This run uses the IHP SG13G2 PDK with a modified .lib file. The gates' delay, capacitance and power values were changed, so the results differ from those of the original IHP SG13G2. The other PDK files (.lef, .gds, wire RC) are unchanged.

$ cat config.mk
export PLATFORM = ihp-sg13g2
export DESIGN_NAME = mux4_rr_arbiter
export DESIGN_NICKNAME = d
export VERILOG_FILES = /design/src/rtl/mux4_rr_arbiter.sv
export SDC_FILE = /design/constraint.sdc
export NUM_CORES = 1
export LEC_CHECK = 0
export BUFFER_PORTS_ARGS = -buffer_cell sg13g2_buf_2
export CORE_AREA = 20 20 83 86
export DETAILED_ROUTE_END_ITERATION = 6
export DIE_AREA = 0 0 103 106
export LIB_FILES = /design/modified/sg13g2_stdcell_typ_1p20V_25C.lib
export PLACE_DENSITY = 0.76
export SKIP_LAST_GASP = 1
export SYNTH_ARGS = -nofsm -noshare
export SYNTH_HDL_FRONTEND = slang
export SYNTH_SLANG_ARGS = --single-unit
$ cat constraint.sdc
create_clock -name clk -period 1.44 [get_ports clk]
set_input_delay 0.288 -clock clk [delete_from_list [all_inputs] [get_ports clk]]
set_output_delay 0.288 -clock clk [all_outputs]
set_load 0.005 [all_outputs]
$ cat src/rtl/mux4_rr_arbiter.sv
// Round-robin arbiter and select controller for a 4-to-1 mux.
// Registered one-hot grant plus matching select, bursts capped at HOLD_MAX.
//
// Ports:
//   clk    rising-edge clock
//   rst_n  asynchronous active-low reset
//   req    per-requester request, req[k] for requester k
//   gnt    registered one-hot grant, zero when idle
//   s1,s0  mux select = index of the owner (holds last value when idle)
//   busy   high while any grant bit is set
module mux4_rr_arbiter #(
    parameter int unsigned HOLD_MAX = 8,
    parameter int unsigned CNT_W    = 8
) (
    input  logic       clk,
    input  logic       rst_n,
    input  logic [3:0] req,
    output logic [3:0] gnt,
    output logic       s1,
    output logic       s0,
    output logic       busy
);

    typedef enum logic {
        IDLE  = 1'b0,
        GRANT = 1'b1
    } state_t;

    localparam logic [CNT_W-1:0] CNT_LAST = CNT_W'(HOLD_MAX - 1);

    state_t           state_q, state_d;
    logic [1:0]       owner_q, owner_d;
    logic [1:0]       ptr_q, ptr_d;
    logic [CNT_W-1:0] cnt_q, cnt_d;
    logic [3:0]       gnt_d;
    logic             busy_d;
    logic [1:0]       base;
    logic [2:0]       win;
    logic             rel;

    // Returns {found, index} of the first set request scanning
    // upward from base, wrapping mod 4.
    function automatic logic [2:0] pick(
        input logic [3:0] r,
        input logic [1:0] b
    );
        logic [2:0] res;
        logic [1:0] idx;
        res = '0;
        for (int k = 3; k >= 0; k--) begin
            idx = b + k[1:0];
            if (r[idx]) res = {1'b1, idx};
        end
        return res;
    endfunction

    always_ff @(posedge clk or negedge rst_n) begin
        if (!rst_n) begin
            state_q <= IDLE;
            owner_q <= '0;
            ptr_q   <= '0;
            cnt_q   <= '0;
            gnt     <= '0;
            s1      <= 1'b0;
            s0      <= 1'b0;
            busy    <= 1'b0;
        end else begin
            state_q <= state_d;
            owner_q <= owner_d;
            ptr_q   <= ptr_d;
            cnt_q   <= cnt_d;
            gnt     <= gnt_d;
            s1      <= owner_d[1];
            s0      <= owner_d[0];
            busy    <= busy_d;
        end
    end

    // On release the new pointer (owner+1) is used in the same edge,
    // so the scan base is chosen ahead of the pointer update.
    always_comb begin
        state_d = state_q;
        owner_d = owner_q;
        ptr_d   = ptr_q;
        cnt_d   = cnt_q;
        rel     = !req[owner_q] || (cnt_q == CNT_LAST);
        base    = (state_q == GRANT) ? owner_q + 2'd1 : ptr_q;
        win     = pick(req, base);
        unique case (state_q)
            IDLE: begin
                if (win[2]) begin
                    state_d = GRANT;
                    owner_d = win[1:0];
                    cnt_d   = '0;
                end
            end
            GRANT: begin
                if (!rel) begin
                    cnt_d = cnt_q + CNT_W'(1);
                end else begin
                    ptr_d = owner_q + 2'd1;
                    cnt_d = '0;
                    if (win[2]) owner_d = win[1:0];
                    else        state_d = IDLE;
                end
            end
            default: state_d = IDLE;
        endcase
    end

    always_comb begin
        gnt_d  = '0;
        busy_d = 1'b0;
        if (state_d == GRANT) begin
            gnt_d  = 4'b0001 << owner_d;
            busy_d = 1'b1;
        end
    end

endmodule
$ cat ihp-sg13g2_excerpts/config.mk
# From ihp-sg13g2/config.mk (excerpt)
# The design's config.mk overrides what is set with ?=.
export DONT_USE_CELLS += \
sg13g2_lgcp_1 \
sg13g2_sighold \
sg13g2_slgcp_1 \
sg13g2_dfrbp_2
export CORE_MARGIN ?= 17.5
export PLACE_DENSITY ?= 0.65
export MIN_ROUTING_LAYER    ?= Metal2
export MAX_ROUTING_LAYER    ?= Metal5
$ cat ihp-sg13g2_excerpts/tech.lef
# From ihp-sg13g2/lef/sg13g2_tech.lef (excerpt)
LAYER Metal2
  TYPE ROUTING ;
  DIRECTION VERTICAL ;
  PITCH 0.48 ;
  WIDTH 0.20 ;
END Metal2
LAYER Metal3
  TYPE ROUTING ;
  DIRECTION HORIZONTAL ;
  PITCH 0.42 ;
  WIDTH 0.20 ;
END Metal3
LAYER Metal4
  TYPE ROUTING ;
  DIRECTION VERTICAL ;
  PITCH 0.48 ;
  WIDTH 0.20 ;
END Metal4
LAYER Metal5
  TYPE ROUTING ;
  DIRECTION HORIZONTAL ;
  PITCH 0.42 ;
  WIDTH 0.20 ;
END Metal5
# From ihp-sg13g2/lef/sg13g2_stdcell.lef (excerpt)
SITE CoreSite
  CLASS CORE ;
  SIZE 0.48 BY 3.78 ;
END CoreSite
$ cat ihp-sg13g2_excerpts/setRC.tcl
# From ihp-sg13g2/setRC.tcl (excerpt)
# kohm/um and pF/um, for estimates until the routed wires are extracted.
set_layer_rc -layer Metal2 -resistance 2.53519E-03 -capacitance 1.69121E-04
set_layer_rc -layer Metal3 -resistance 1.54329E-03 -capacitance 1.82832E-04
set_layer_rc -layer Metal4 -resistance 6.31424E-04 -capacitance 1.66454E-04
set_layer_rc -layer Metal5 -resistance 6.84051E-04 -capacitance 8.57431E-05
set_wire_rc -signal -resistance 2.07259E-03 -capacitance 1.73072E-04
set_wire_rc -clock -resistance 2.48603E-03 -capacitance 1.44812E-04
$ cat ihp-sg13g2_excerpts/modified/cells.lib
/* modified .lib (not the original values) */
/* Excerpt of the modified library that the flow read. It holds, for a selection of cell families,
   the type with the most total area after synthesis of the first run. Some cells of the worst setup
   path after synthesis of the first run are included. Delay tables are given for some arcs of that
   path, cut to the rows and columns near its slews and loads. The other tables are samples, cut to
   their first index points. Other cells, attributes and tables are omitted. */
/* /design/modified/sg13g2_stdcell_typ_1p20V_25C.lib (modified) */
library (sg13g2_stdcell_typ_1p20V_25C) {
  delay_model : table_lookup;
  capacitive_load_unit (1,pf);
  leakage_power_unit : "1pW";
  time_unit : "1ns";
  voltage_unit : "1V";
  input_threshold_pct_fall : 50;
  input_threshold_pct_rise : 50;
  nom_voltage : 1.2;
  output_threshold_pct_fall : 50;
  output_threshold_pct_rise : 50;
  slew_lower_threshold_pct_fall : 20;
  slew_lower_threshold_pct_rise : 20;
  slew_upper_threshold_pct_fall : 80;
  slew_upper_threshold_pct_rise : 80;
  power_lut_template (POWER_7x7ds1) {
    variable_1 : input_transition_time;
    variable_2 : total_output_net_capacitance;
  }
  lu_table_template (TIMING_DELAY_7x7ds1) {
    variable_1 : input_net_transition;
    variable_2 : total_output_net_capacitance;
  }
  power_lut_template (passive_POWER_7x1ds1) {
    variable_1 : input_transition_time;
  }
  cell (sg13g2_a21oi_1) {
    area : 9.072;
    cell_leakage_power : 195.756;
    pin (Y) {
      direction : "output";
      function : "!((A1*A2)+B1)";
      timing () {
        related_pin : "A1";
        timing_sense : negative_unate;
        timing_type : combinational;
        cell_rise (TIMING_DELAY_7x7ds1) {
          index_1 ("0.0186, 0.0966, 0.174");
          index_2 ("0.001, 0.0234, 0.039");
          values ( \
            "0.0586378, 0.223379, 0.33592", \
            "0.0908097, 0.263952, 0.377024", \
            "0.108421, 0.298065, 0.412575" \
          );
        }
      }
    }
    pin (A1) {
      direction : "input";
      capacitance : 0.00370712;
    }
    pin (A2) {
      direction : "input";
      capacitance : 0.00375087;
    }
    pin (B1) {
      direction : "input";
      capacitance : 0.0035403;
    }
  }
  cell (sg13g2_and2_1) {
    area : 9.072;
    cell_leakage_power : 224.304;
    pin (X) {
      direction : "output";
      function : "(A*B)";
      timing () {
        related_pin : "B";
        timing_sense : positive_unate;
        timing_type : combinational;
        cell_rise (TIMING_DELAY_7x7ds1) {
          index_1 ("0.0966, 0.174, 0.3294");
          index_2 ("0.001, 0.0234, 0.039");
          values ( \
            "0.105853, 0.178271, 0.223662", \
            "0.127774, 0.201438, 0.246889", \
            "0.159395, 0.235683, 0.281053" \
          );
        }
      }
    }
    pin (A) {
      direction : "input";
      capacitance : 0.00233916;
    }
    pin (B) {
      direction : "input";
      capacitance : 0.00233323;
    }
  }
  cell (sg13g2_buf_8) {
    area : 23.5872;
    cell_leakage_power : 678.836;
    pin (X) {
      direction : "output";
      function : "A";
      timing () {
        related_pin : "A";
        timing_sense : positive_unate;
        timing_type : combinational;
        cell_rise (TIMING_DELAY_7x7ds1) {
          index_1 ("0.0966, 0.174");
          index_2 ("0.001, 0.1872");
          values ( \
            "0.10492, 0.187818", \
            "0.132469, 0.217567" \
          );
        }
      }
    }
    pin (A) {
      direction : "input";
      capacitance : 0.0105359;
    }
  }
  cell (sg13g2_dfrbpq_1) {
    area : 48.9888;
    cell_leakage_power : 867.877;
    pin (Q) {
      direction : "output";
      function : "IQ";
      timing () {
        related_pin : "CLK";
        timing_sense : non_unate;
        timing_type : rising_edge;
        cell_rise (TIMING_DELAY_7x7ds1) {
          index_1 ("0.0186, 0.0966");
          index_2 ("0.001, 0.0234");
          values ( \
            "0.157875, 0.223772", \
            "0.195822, 0.262299" \
          );
        }
      }
    }
    pin (CLK) {
      direction : "input";
      capacitance : 0.00318513;
      internal_power () {
        rise_power (passive_POWER_7x1ds1) {
          index_1 ("0.0186, 0.0966");
          values ( \
            "0.0180063, 0.0173766" \
          );
        }
      }
    }
    pin (D) {
      direction : "input";
      capacitance : 0.00163256;
    }
    pin (RESET_B) {
      direction : "input";
      capacitance : 0.00584966;
    }
    ff (IQ,IQN) {
      clear : "RESET_B'";
      clocked_on : "CLK";
      next_state : "D";
    }
  }
  cell (sg13g2_inv_1) {
    area : 5.4432;
    cell_leakage_power : 71.8236;
    pin (Y) {
      direction : "output";
      function : "!(A)";
      timing () {
        related_pin : "A";
        timing_sense : negative_unate;
        timing_type : combinational;
        cell_rise (TIMING_DELAY_7x7ds1) {
          index_1 ("0.0186, 0.0966");
          index_2 ("0.001, 0.0234");
          values ( \
            "0.0296132, 0.122252", \
            "0.0573601, 0.183426" \
          );
        }
      }
    }
    pin (A) {
      direction : "input";
      capacitance : 0.00289612;
    }
  }
  cell (sg13g2_mux2_1) {
    area : 18.144;
    cell_leakage_power : 211.852;
    pin (X) {
      direction : "output";
      function : "(!S*A0)+(S*A1)";
      timing () {
        related_pin : "A0";
        timing_sense : positive_unate;
        timing_type : combinational;
        cell_rise (TIMING_DELAY_7x7ds1) {
          index_1 ("0.0186, 0.0966, 0.174");
          index_2 ("0.001, 0.0234, 0.039");
          values ( \
            "0.0925374, 0.175255, 0.227248", \
            "0.134134, 0.217242, 0.269348", \
            "0.162441, 0.246594, 0.298868" \
          );
        }
      }
      internal_power () {
        related_pin : "S";
        rise_power (POWER_7x7ds1) {
          index_1 ("0.0186, 0.0966, 0.174");
          index_2 ("0.001, 0.0234");
          values ( \
            "0.0146136, 0.0152264", \
            "0.0144665, 0.0150482", \
            "0.0144163, 0.014884" \
          );
        }
      }
    }
    pin (A0) {
      direction : "input";
      capacitance : 0.00255811;
    }
    pin (A1) {
      direction : "input";
      capacitance : 0.00265384;
    }
    pin (S) {
      direction : "input";
      capacitance : 0.00464629;
    }
  }
  cell (sg13g2_nand2_1) {
    area : 7.2576;
    cell_leakage_power : 91.8075;
    pin (Y) {
      direction : "output";
      function : "!(A*B)";
    }
    pin (A) {
      direction : "input";
      capacitance : 0.00328996;
    }
    pin (B) {
      direction : "input";
      capacitance : 0.00339506;
    }
  }
  cell (sg13g2_nand3_1) {
    area : 9.072;
    pin (Y) {
      direction : "output";
      function : "!(A*B*C)";
      timing () {
        related_pin : "C";
        timing_sense : negative_unate;
        timing_type : combinational;
        cell_rise (TIMING_DELAY_7x7ds1) {
          index_1 ("0.0966, 0.174, 0.3294, 0.6408");
          index_2 ("0.001, 0.0234");
          values ( \
            "0.0784271, 0.177282", \
            "0.100685, 0.222501", \
            "0.130373, 0.294126", \
            "0.168639, 0.399139" \
          );
        }
      }
    }
    pin (A) {
      direction : "input";
      capacitance : 0.00328294;
    }
    pin (B) {
      direction : "input";
      capacitance : 0.00343082;
    }
    pin (C) {
      direction : "input";
      capacitance : 0.00339625;
    }
  }
  cell (sg13g2_nand4_1) {
    area : 10.8864;
    pin (Y) {
      direction : "output";
      function : "!(A*B*C*D)";
      timing () {
        related_pin : "C";
        timing_sense : negative_unate;
        timing_type : combinational;
        cell_fall (TIMING_DELAY_7x7ds1) {
          index_1 ("0.0186, 0.0966, 0.174");
          index_2 ("0.001, 0.0234");
          values ( \
            "0.100571, 0.326535", \
            "0.133147, 0.36462", \
            "0.155909, 0.397726" \
          );
        }
      }
    }
    pin (A) {
      direction : "input";
      capacitance : 0.00327297;
    }
    pin (B) {
      direction : "input";
      capacitance : 0.00343179;
    }
    pin (C) {
      direction : "input";
      capacitance : 0.00345314;
    }
    pin (D) {
      direction : "input";
      capacitance : 0.00341925;
    }
  }
  cell (sg13g2_nor2_1) {
    area : 7.2576;
    cell_leakage_power : 112.776;
    pin (Y) {
      direction : "output";
      function : "!(A+B)";
    }
    pin (A) {
      direction : "input";
      capacitance : 0.00297987;
    }
    pin (B) {
      direction : "input";
      capacitance : 0.00286068;
    }
  }
  cell (sg13g2_nor2b_2) {
    area : 12.7008;
    pin (Y) {
      direction : "output";
      function : "!(A+!B_N)";
      timing () {
        related_pin : "B_N";
        timing_sense : positive_unate;
        timing_type : combinational;
        cell_rise (TIMING_DELAY_7x7ds1) {
          index_1 ("0.0186, 0.0966");
          index_2 ("0.001, 0.0468");
          values ( \
            "0.128834, 0.35093", \
            "0.191198, 0.413488" \
          );
        }
      }
    }
    pin (A) {
      direction : "input";
      capacitance : 0.00555822;
    }
    pin (B_N) {
      direction : "input";
      capacitance : 0.00262686;
    }
  }
  cell (sg13g2_o21ai_1) {
    area : 9.072;
    cell_leakage_power : 196.292;
    pin (Y) {
      direction : "output";
      function : "!((A1+A2)*B1)";
      timing () {
        related_pin : "A2";
        timing_sense : negative_unate;
        timing_type : combinational;
        cell_rise (TIMING_DELAY_7x7ds1) {
          index_1 ("0.0186, 0.0966, 0.174, 0.3294");
          index_2 ("0.001, 0.0234");
          values ( \
            "0.0859712, 0.318055", \
            "0.129209, 0.370428", \
            "0.159557, 0.421589", \
            "0.203339, 0.516693" \
          );
        }
      }
      internal_power () {
        related_pin : "B1";
        rise_power (POWER_7x7ds1) {
          index_1 ("0.0186, 0.0966, 0.174");
          index_2 ("0.001, 0.0234");
          values ( \
            "0.00198506, 0.00258703", \
            "0.00180529, 0.00231037", \
            "0.00197909, 0.00214082" \
          );
        }
      }
    }
    pin (A1) {
      direction : "input";
      capacitance : 0.00323669;
    }
    pin (A2) {
      direction : "input";
      capacitance : 0.00320698;
    }
    pin (B1) {
      direction : "input";
      capacitance : 0.00308124;
    }
  }
  cell (sg13g2_or2_1) {
    area : 9.072;
    cell_leakage_power : 105.703;
    pin (X) {
      direction : "output";
      function : "(A+B)";
      timing () {
        related_pin : "A";
        timing_sense : positive_unate;
        timing_type : combinational;
        cell_rise (TIMING_DELAY_7x7ds1) {
          index_1 ("0.0186, 0.0966");
          index_2 ("0.001, 0.0234");
          values ( \
            "0.0879321, 0.190852", \
            "0.145907, 0.249644" \
          );
        }
      }
    }
    pin (A) {
      direction : "input";
      capacitance : 0.00246875;
    }
    pin (B) {
      direction : "input";
      capacitance : 0.00229712;
    }
  }
  cell (sg13g2_xnor2_1) {
    area : 14.5152;
    cell_leakage_power : 198.662;
    pin (Y) {
      direction : "output";
      function : "!(A^B)";
      timing () {
        related_pin : "A";
        timing_sense : non_unate;
        timing_type : combinational;
        cell_rise (TIMING_DELAY_7x7ds1) {
          index_1 ("0.0186, 0.0966");
          index_2 ("0.001, 0.0234");
          values ( \
            "0.08377, 0.287079", \
            "0.126184, 0.336618" \
          );
        }
      }
    }
    pin (A) {
      direction : "input";
      capacitance : 0.00730833;
    }
    pin (B) {
      direction : "input";
      capacitance : 0.0066148;
    }
  }
}
Results with the modified .lib:
# The excerpt's cells in the synthesized netlist of the first run
[synth_cell_usage]
columns = ["cell_type", "n", "area_um2"]
rows = [
  ["dfrbpq_1", 17, 832.8],
  ["o21ai_1", 15, 136.1],
  ["mux2_1", 4, 72.6],
  ["nor2_1", 9, 65.3],
  ["a21oi_1", 7, 63.5],
  ["nand2_1", 8, 58.1],
  ["and2_1", 5, 45.4],
  ["nand3_1", 5, 45.4],
  ["inv_1", 7, 38.1],
  ["nand4_1", 3, 32.7],
  ["xnor2_1", 2, 29.0],
  ["buf_8", 1, 23.6],
  ["or2_1", 2, 18.1],
  ["nor2b_2", 1, 12.7],
  ["types not in the excerpt (14)", 27, 293.9],
  ["all cells", 113, 1767.2],
]

# Cell delays on the worst setup path before layout of the first run
# No wires, ideal clock.
[synth_path_start]
path_kind = "register -> register"
launch_clock_arrival_ns = 0.0000
[synth_arcs]
columns = ["cell_type", "arc", "edge_in_out", "in_slew_ns", "load_pF", "cell_delay_ns", "out_arrival_ns"]
rows = [
  ["dfrbpq_1", "CLK->Q", "rise->rise", 0.0000, 0.0185, 0.2002, 0.2002],
  ["nor2b_2", "B_N->Y", "rise->rise", 0.0851, 0.0036, 0.1945, 0.3947],
  ["nand4_1", "C->Y", "rise->fall", 0.0644, 0.0125, 0.2374, 0.6321],
  ["nand3_1", "C->Y", "fall->rise", 0.2214, 0.0107, 0.1681, 0.8002],
  ["buf_8", "A->X", "rise->rise", 0.1270, 0.0292, 0.1284, 0.9286],
  ["nand4_1", "A->Y", "rise->fall", 0.0368, 0.0061, 0.1321, 1.0608],
  ["o21ai_1", "A2->Y", "fall->rise", 0.1342, 0.0106, 0.2516, 1.3124],
  ["and2_1", "B->X", "rise->rise", 0.2231, 0.0016, 0.1398, 1.4522],
]
[synth_path_end]
arrival_ns = 1.4522
required_ns = 1.3207
path_slack_ns = -0.1316

Results with the modified .lib:
==> flow_summary.yaml, run 1 <==
run_status:
  outcome: "finished, violations left"
  violations: "negative setup slack"
critical_path:
  critPathKind: "reg2reg"
  end_kind: "flop"
  required_ns: 1.52
  path_max_fanout: 5
  worst_setup_path_start_kind: "flop"
  worst_ep_arrival_time_ns: 1.63
synthesis:
  yosysMostFrequentCell: "dfrbpq_1"
  netlist_area_um2: 1770
  synthesis.nets: 119
  synth_seq_cells: 17
  seq_area_frac_synth_pct: 47.1
  synth.distinct_cells: 28
  ys_warn_count: 1
  synthCells: 113
  syn_avg_cell_area_um2: 15.6
  yosysTopAreaCell: "dfrbpq_1"
  synthFlopType: "dfrbpq_1"
  netlist_top_cells_count: "17 x dfrbpq_1, 15 x o21ai_1, 9 x nor2_1, 8 x nand2_1"
  yosys-top-cells-area: "dfrbpq_1 47%, o21ai_1 7.7%, mux2_1 4.1%"
  synth_top_area_share_pct: 47.1
route:
  routed_via_density: 5.92
  wl_metal3_mm: 1.39
  drt_iter0_markers: 72
  firstDrtPassIters: 4
  routedLengthmetal2_mm: 2.15
  vias: 1054
  drc: 0
  wl_metal4_um: 307
  ant_nets: 0
  wl_per_cell_um: 21.6
  routed_wl_mm: 3.85
timing:
  period_needed_ns: 1.56
  clock.fmax_mhz: 642
  slew-limit-headroom_pct: 88.6
  worst_slew_pin_slew_ns: 0.287
  setup_slack_ns: -0.118
  hold_violations: 0
  finClkSkew_ns: 0.00296
  drv_fanout: 0
  drv_slew: 0
  period_share_pct: 108
  setup_violations: 9
  rsz0062_at_grt: "yes"
floorplan:
  rows: 16
  start_util_pct: 46.8
  die-area_um2: 10900
  coreArea_um2: 3770
  n_tap_cell: 0
  dieHeight_um: 106
  fp.dieW_um: 103
  ios: 13
place:
  io_buffers: 12
  place.gp.congestion: 0.532
  post-place-ws_ns: -0.226
  dp_hpwl_mm: 2.68
cts:
  clockRootBuffer: "buf_2"
  clockBufferDepth: 2
  cts_tree: "built"
  clock-sinks: 17
  cts.htree.levels: 2
  insertion_delay_ns: 0.22
  clk_pin_slew_ns: 0.07
  cts_buffers: 5
global_route:
  grt_pass1_wl_mm: 6.24
  grtUsageTotal_pct: 5.18
  grt_max_degree: 9
  grt_pass1_vias: 999
  antenna_found_initial: 0
  grt_overflow_total: 0
cells_and_area:
  nNetsFinal: 183
  fin_util_pct: 63.1
  drive_gt1_share_pct: 30.3
  synthToLayoutAreaGrowth_pct: 34.8
  antenna_cells: 0
power:
  leakagePower_nw: 134
  ir_worst_vdd_v: 0.0187
  cellPowerDensity_nw_per_um2: 1150
min_path:
  hold_path_class: "in2async"
run:
  maxCapViolCount: 0
per-stage QoR:
stage	power (mW)	std cells	setup TNS [ns]	area (µm²)	hold WS, ns
final	2.74	178	-0.562	2380	0.250
after global routing	2.85	178	-2.02	2380	0.223
after CTS	2.68	179	-0.166	2330	0.244
after detailed placement	2.18	156	-1.81	2080	0.394
after global placement	2.15	156	-0.872	2080	0.378
after floorplan	1.95	113	-0.382	1780	0.303
layer usage:
metal | vias up | part of all wire (%) | GRT usage, %
Metal1 | 533 | - | -
Metal2 | 468 | 56 | 15.2
Metal3 | 53 | 36 | 6.85
Metal4 | 0 | 8.0 | 0
Metal5 | - | 0 | 0
area by class of cell:
cell class | instances | area (µm²)
Fill cell | 194 | 1390
Timing Repair Buffer | 61 | 530
Inverter | 8 | 45.4
Multi-Input combinational cell | 84 | 894
Sequential cell | 17 | 840
Clock buffer | 8 | 72.6
cells by family after synthesis:
family | count (synthesis) | share of synthesized area [%]
buffers and inverters | 12 | 5.54
muxes | 4 | 4.11
and+or+nand+nor | 48 | 24.5
AOI/OAI and AO/OA | 30 | 17.0
DFF | 17 | 47.1
xor gates and xnor gates | 2 | 1.64
state kept, by name, indices dropped and copies added (netlist names):
register  flops
owner_q       2
busy          1
ptr_q         2
cnt_q         8
gnt           4
power breakdown:
group / total (mW) / switching (mW) / internal [mW]
logic: 1.07 / 0.431 / 0.637
registers: 1.41 / 0.0636 / 1.34
clock network: 0.262 / 0.122 / 0.140
worst paths after layout:
check | startpoint | end | slack, ns | cells after the start
worst max-delay path | owner_q[1] | gnt[0] | -0.12 | 7
worst min-delay path | rst_n | gnt[1] | 0.25 | 1
worst max register to register | owner_q[1] | gnt[0] | -0.12 | 7
worst min register to register | ptr_q[0] | ptr_q[0] | 0.41 | 1
max in group asynchronous | rst_n | ptr_q[1] | 0.83 | 2
min in group clk | ptr_q[0] | ptr_q[0] | 0.41 | 1
critical path: stages, from the launching register on:
cell and delay [ns]:
dfrbpq_2 0.25, xnor2_1 0.25, a21oi_2 0.17, o21ai_1 0.20, a221oi_1 0.19, a21oi_2 0.15, inv_2 0.08, nor3_2 0.13
cells in the final DEF, fill, tap and decap left out:
cell and n:
nor3_1 2, a21oi_1 4, a21oi_2 4, xnor2_1 2, and2_2 1, buf_8 3, nor2b_1 2, nor3_2 2
or3_1 1, nor2_2 7, nand3b_1 2, a21o_1 4, inv_1 7, dfrbpq_2 4, or2_1 2, nor2b_2 2
a22oi_1 2, buf_1 37, nand2_1 8, and3_2 1, and2_1 4, o21ai_1 15, mux2_1 4, dfrbpq_1 13
nand4_1 3, nand2b_1 2, nand3_1 5, and3_1 1, buf_2 29, inv_2 1, nor2_1 3, a221oi_1 1
what timing repair did:
| item | 4_1_cts | 5_1_grt |
|---|---|---|
| resized for setup | 14 | 13 |
| hold buffers | 0 | 0 |
| endpoints found under the setup margin | 11 | 15 |
| setup buffers | 16 | 6 |
| pin swaps | 11 | 18 |
| hold endpoints to repair | 0 | 0 |
Note: power is estimated with default switching activity, not from simulation.
==> run 2: changes to the inputs <==
==> constraint.sdc (replaced) <==
create_clock -name clk -period 1.44 [get_ports clk]
set_input_delay 0 -clock clk [delete_from_list [all_inputs] [get_ports clk]]
set_output_delay 0 -clock clk [all_outputs]
set_load 0.005 [all_outputs]
Results with the modified .lib:
==> run 2 against run 1 <==
Net effect: the run still ends with negative setup slack unresolved; sequential power about the same; clock power about the same; final cell count down 0.56%; total power up 2.8%; flip-flop and latch count unchanged; final area down 0.69%; worst hold slack better by 0.042 ns; die area unchanged; highest routed layer is now Metal5; clock skew up 0.013 ns.
==> flow_summary.yaml, run 2 (synthesis results as in run 1) <==
run_status:
  outcome: "finished, violations left"
  violations: "negative setup slack"
place:
  place.gp.congestion: 0.576
  dp_hpwl_mm: 2.75
  post-place-ws_ns: -0.261
  io_buffers: 12
critical_path:
  worst_ep_arrival_time_ns: 1.70
  path_max_fanout: 5
  required_ns: 1.53
  reg2reg_slack_ns: -0.17
  end_kind: "flop"
  ff2ff_path_depth: 8
  worst_setup_path_start_kind: "flop"
  r2r_start: "owner_q[1]"
  slowest_stage: "dfrbpq_2"
  critPathKind: "reg2reg"
  slowest_delay_ns: 0.24
  timing.rr.end: "gnt[0]"
  critPathCapture: "gnt[0]"
  path_cells: "xnor2_1, a21oi_2, buf_2, a21oi_2, nor2b_2, o21ai_1, buf_2, nor3_2"
  crit_path_start: "owner_q[1]"
route:
  firstDrtPassIters: 5
  wl_per_cell_um: 22.8
  drc: 0
  routed_via_density: 6.07
  routed_wl_mm: 4.03
  vias: 1075
  drt_iter0_markers: 112
  ant_nets: 0
timing:
  rsz0062_at_grt: "yes"
  finClkSkew_ns: 0.0159
  hold_violations: 0
  worst_slew_pin_slew_ns: 0.307
  period_needed_ns: 1.61
  setup_slack_ns: -0.167
  drv_slew: 0
  setup_violations: 13
  slew-limit-headroom_pct: 87.8
  clock.fmax_mhz: 622
  drv_fanout: 0
  period_share_pct: 112
global_route:
  grt_pass1_wl_mm: 6.56
  grt_max_degree: 9
  grtUsageTotal_pct: 5.56
  antenna_found_initial: 0
  grt_pass1_vias: 1047
  grt_overflow_total: 0
cells_and_area:
  synthToLayoutAreaGrowth_pct: 33.9
  drive_gt1_share_pct: 29.4
  nNetsFinal: 182
  layout_commonest_cell: "buf_1"
  reg_top3: "cnt_q: 8 flops, gnt: 4 flops"
  largest_reg_flops: 8
  final_cell_mix: "38 x buf_1, 27 x buf_2, 15 x o21ai_1, 13 x dfrbpq_1, 8 x nand2_1"
  antenna_cells: 0
  regMostFlops: "cnt_q"
floorplan:
  die-area_um2: 10900
  rows: 16
  start_util_pct: 46.8
  ios: 13
  coreArea_um2: 3770
  fp.dieW_um: 103
  dieHeight_um: 106
  n_tap_cell: 0
cts:
  cts_buffers: 5
  insertion_delay_ns: 0.23
  cts.htree.levels: 2
  clock-sinks: 17
  clockBufferDepth: 2
  cts_tree: "built"
  clk_pin_slew_ns: 0.08
  clockRootBuffer: "buf_2"
run:
  maxCapViolCount: 0
power:
  leakagePower_nw: 132
  cellPowerDensity_nw_per_um2: 1190
  ir_worst_vdd_v: 0.0112
  finalPower_mw: 2.81
min_path:
  hold_path_class: "in2reg"
==> run 2: what timing repair did <==
| item | CTS | global route |
|---|---|---|
| hold endpoints to repair | 1 | 0 |
| hold buffers | 1 | 0 |
| resized for setup | 12 | 12 |
| setup buffers | 20 | 2 |
| endpoints found under the setup margin | 12 | 15 |
| pin swaps | 8 | 14 |
==> run 2: worst min path at each step <==
stage,to,slack (ns),depth (start not counted),startpoint
finish,gnt[2],0.29,5,req[2]
floorplan,busy,0.1,0,rst_n
global placement,gnt[1],0.19,1,rst_n
global route,owner_q[0],0.31,5,req[0]
detailed placement,gnt[1],0.19,1,rst_n
CTS,gnt[2],0.27,5,req[2]
==> run 2: area by class of cell <==
type,instances,area [µm²]
clock buffer,8,72.6
fill,193,1410
inverter,8,45.4
multi-input combinational,84,905
sequential,17,840
timing repair buffer,60,503
==> run 2: report_power, final <==
| part | total [mW] | internal (mW) | switching (mW) |
|---|---|---|---|
| clock network | 0.260 | 0.140 | 0.120 |
| registers | 1.41 | 1.34 | 0.0615 |
| logic | 1.15 | 0.667 | 0.480 |
| total | 2.81 | 2.15 | 0.662 |
==> run 2: through the flow <==
stage / hold slack (ns) / cells / TNS (ns) / util (%) / area, µm²
final: 0.292 / 177 / -1.10 / 62.7 / 2370
after global routing: 0.312 / 177 / -2.58 / 62.7 / 2370
after CTS: 0.268 / 180 / -0.567 / 61.8 / 2330
after detailed placement: 0.189 / 152 / -0.974 / 54.5 / 2060
after global placement: 0.187 / 152 / -0.279 / 54.5 / 2060
after floorplan: 0.0980 / 113 / -0.382 / - / 1780
==> run 2: routing by layer <==
layer	routed length, µm	part of all wire [%]	up-vias	global-route usage (%)
Metal5	6	0.15	-	0
Metal1	-	-	529	-
Metal3	1510	38	58	7.27
Metal4	360	8.9	2	0.276
Metal2	2150	53	486	16.1
==> run 2: worst max-delay path, delay by kind of cell (launching register included) <==
kind	cells	cell delay, ns
AND/OR/NAND/NOR	2	0.37
buffers and inverters	2	0.26
XOR/XNOR	1	0.24
AO/OA/AOI/OAI	3	0.36
flip-flops	1	0.24
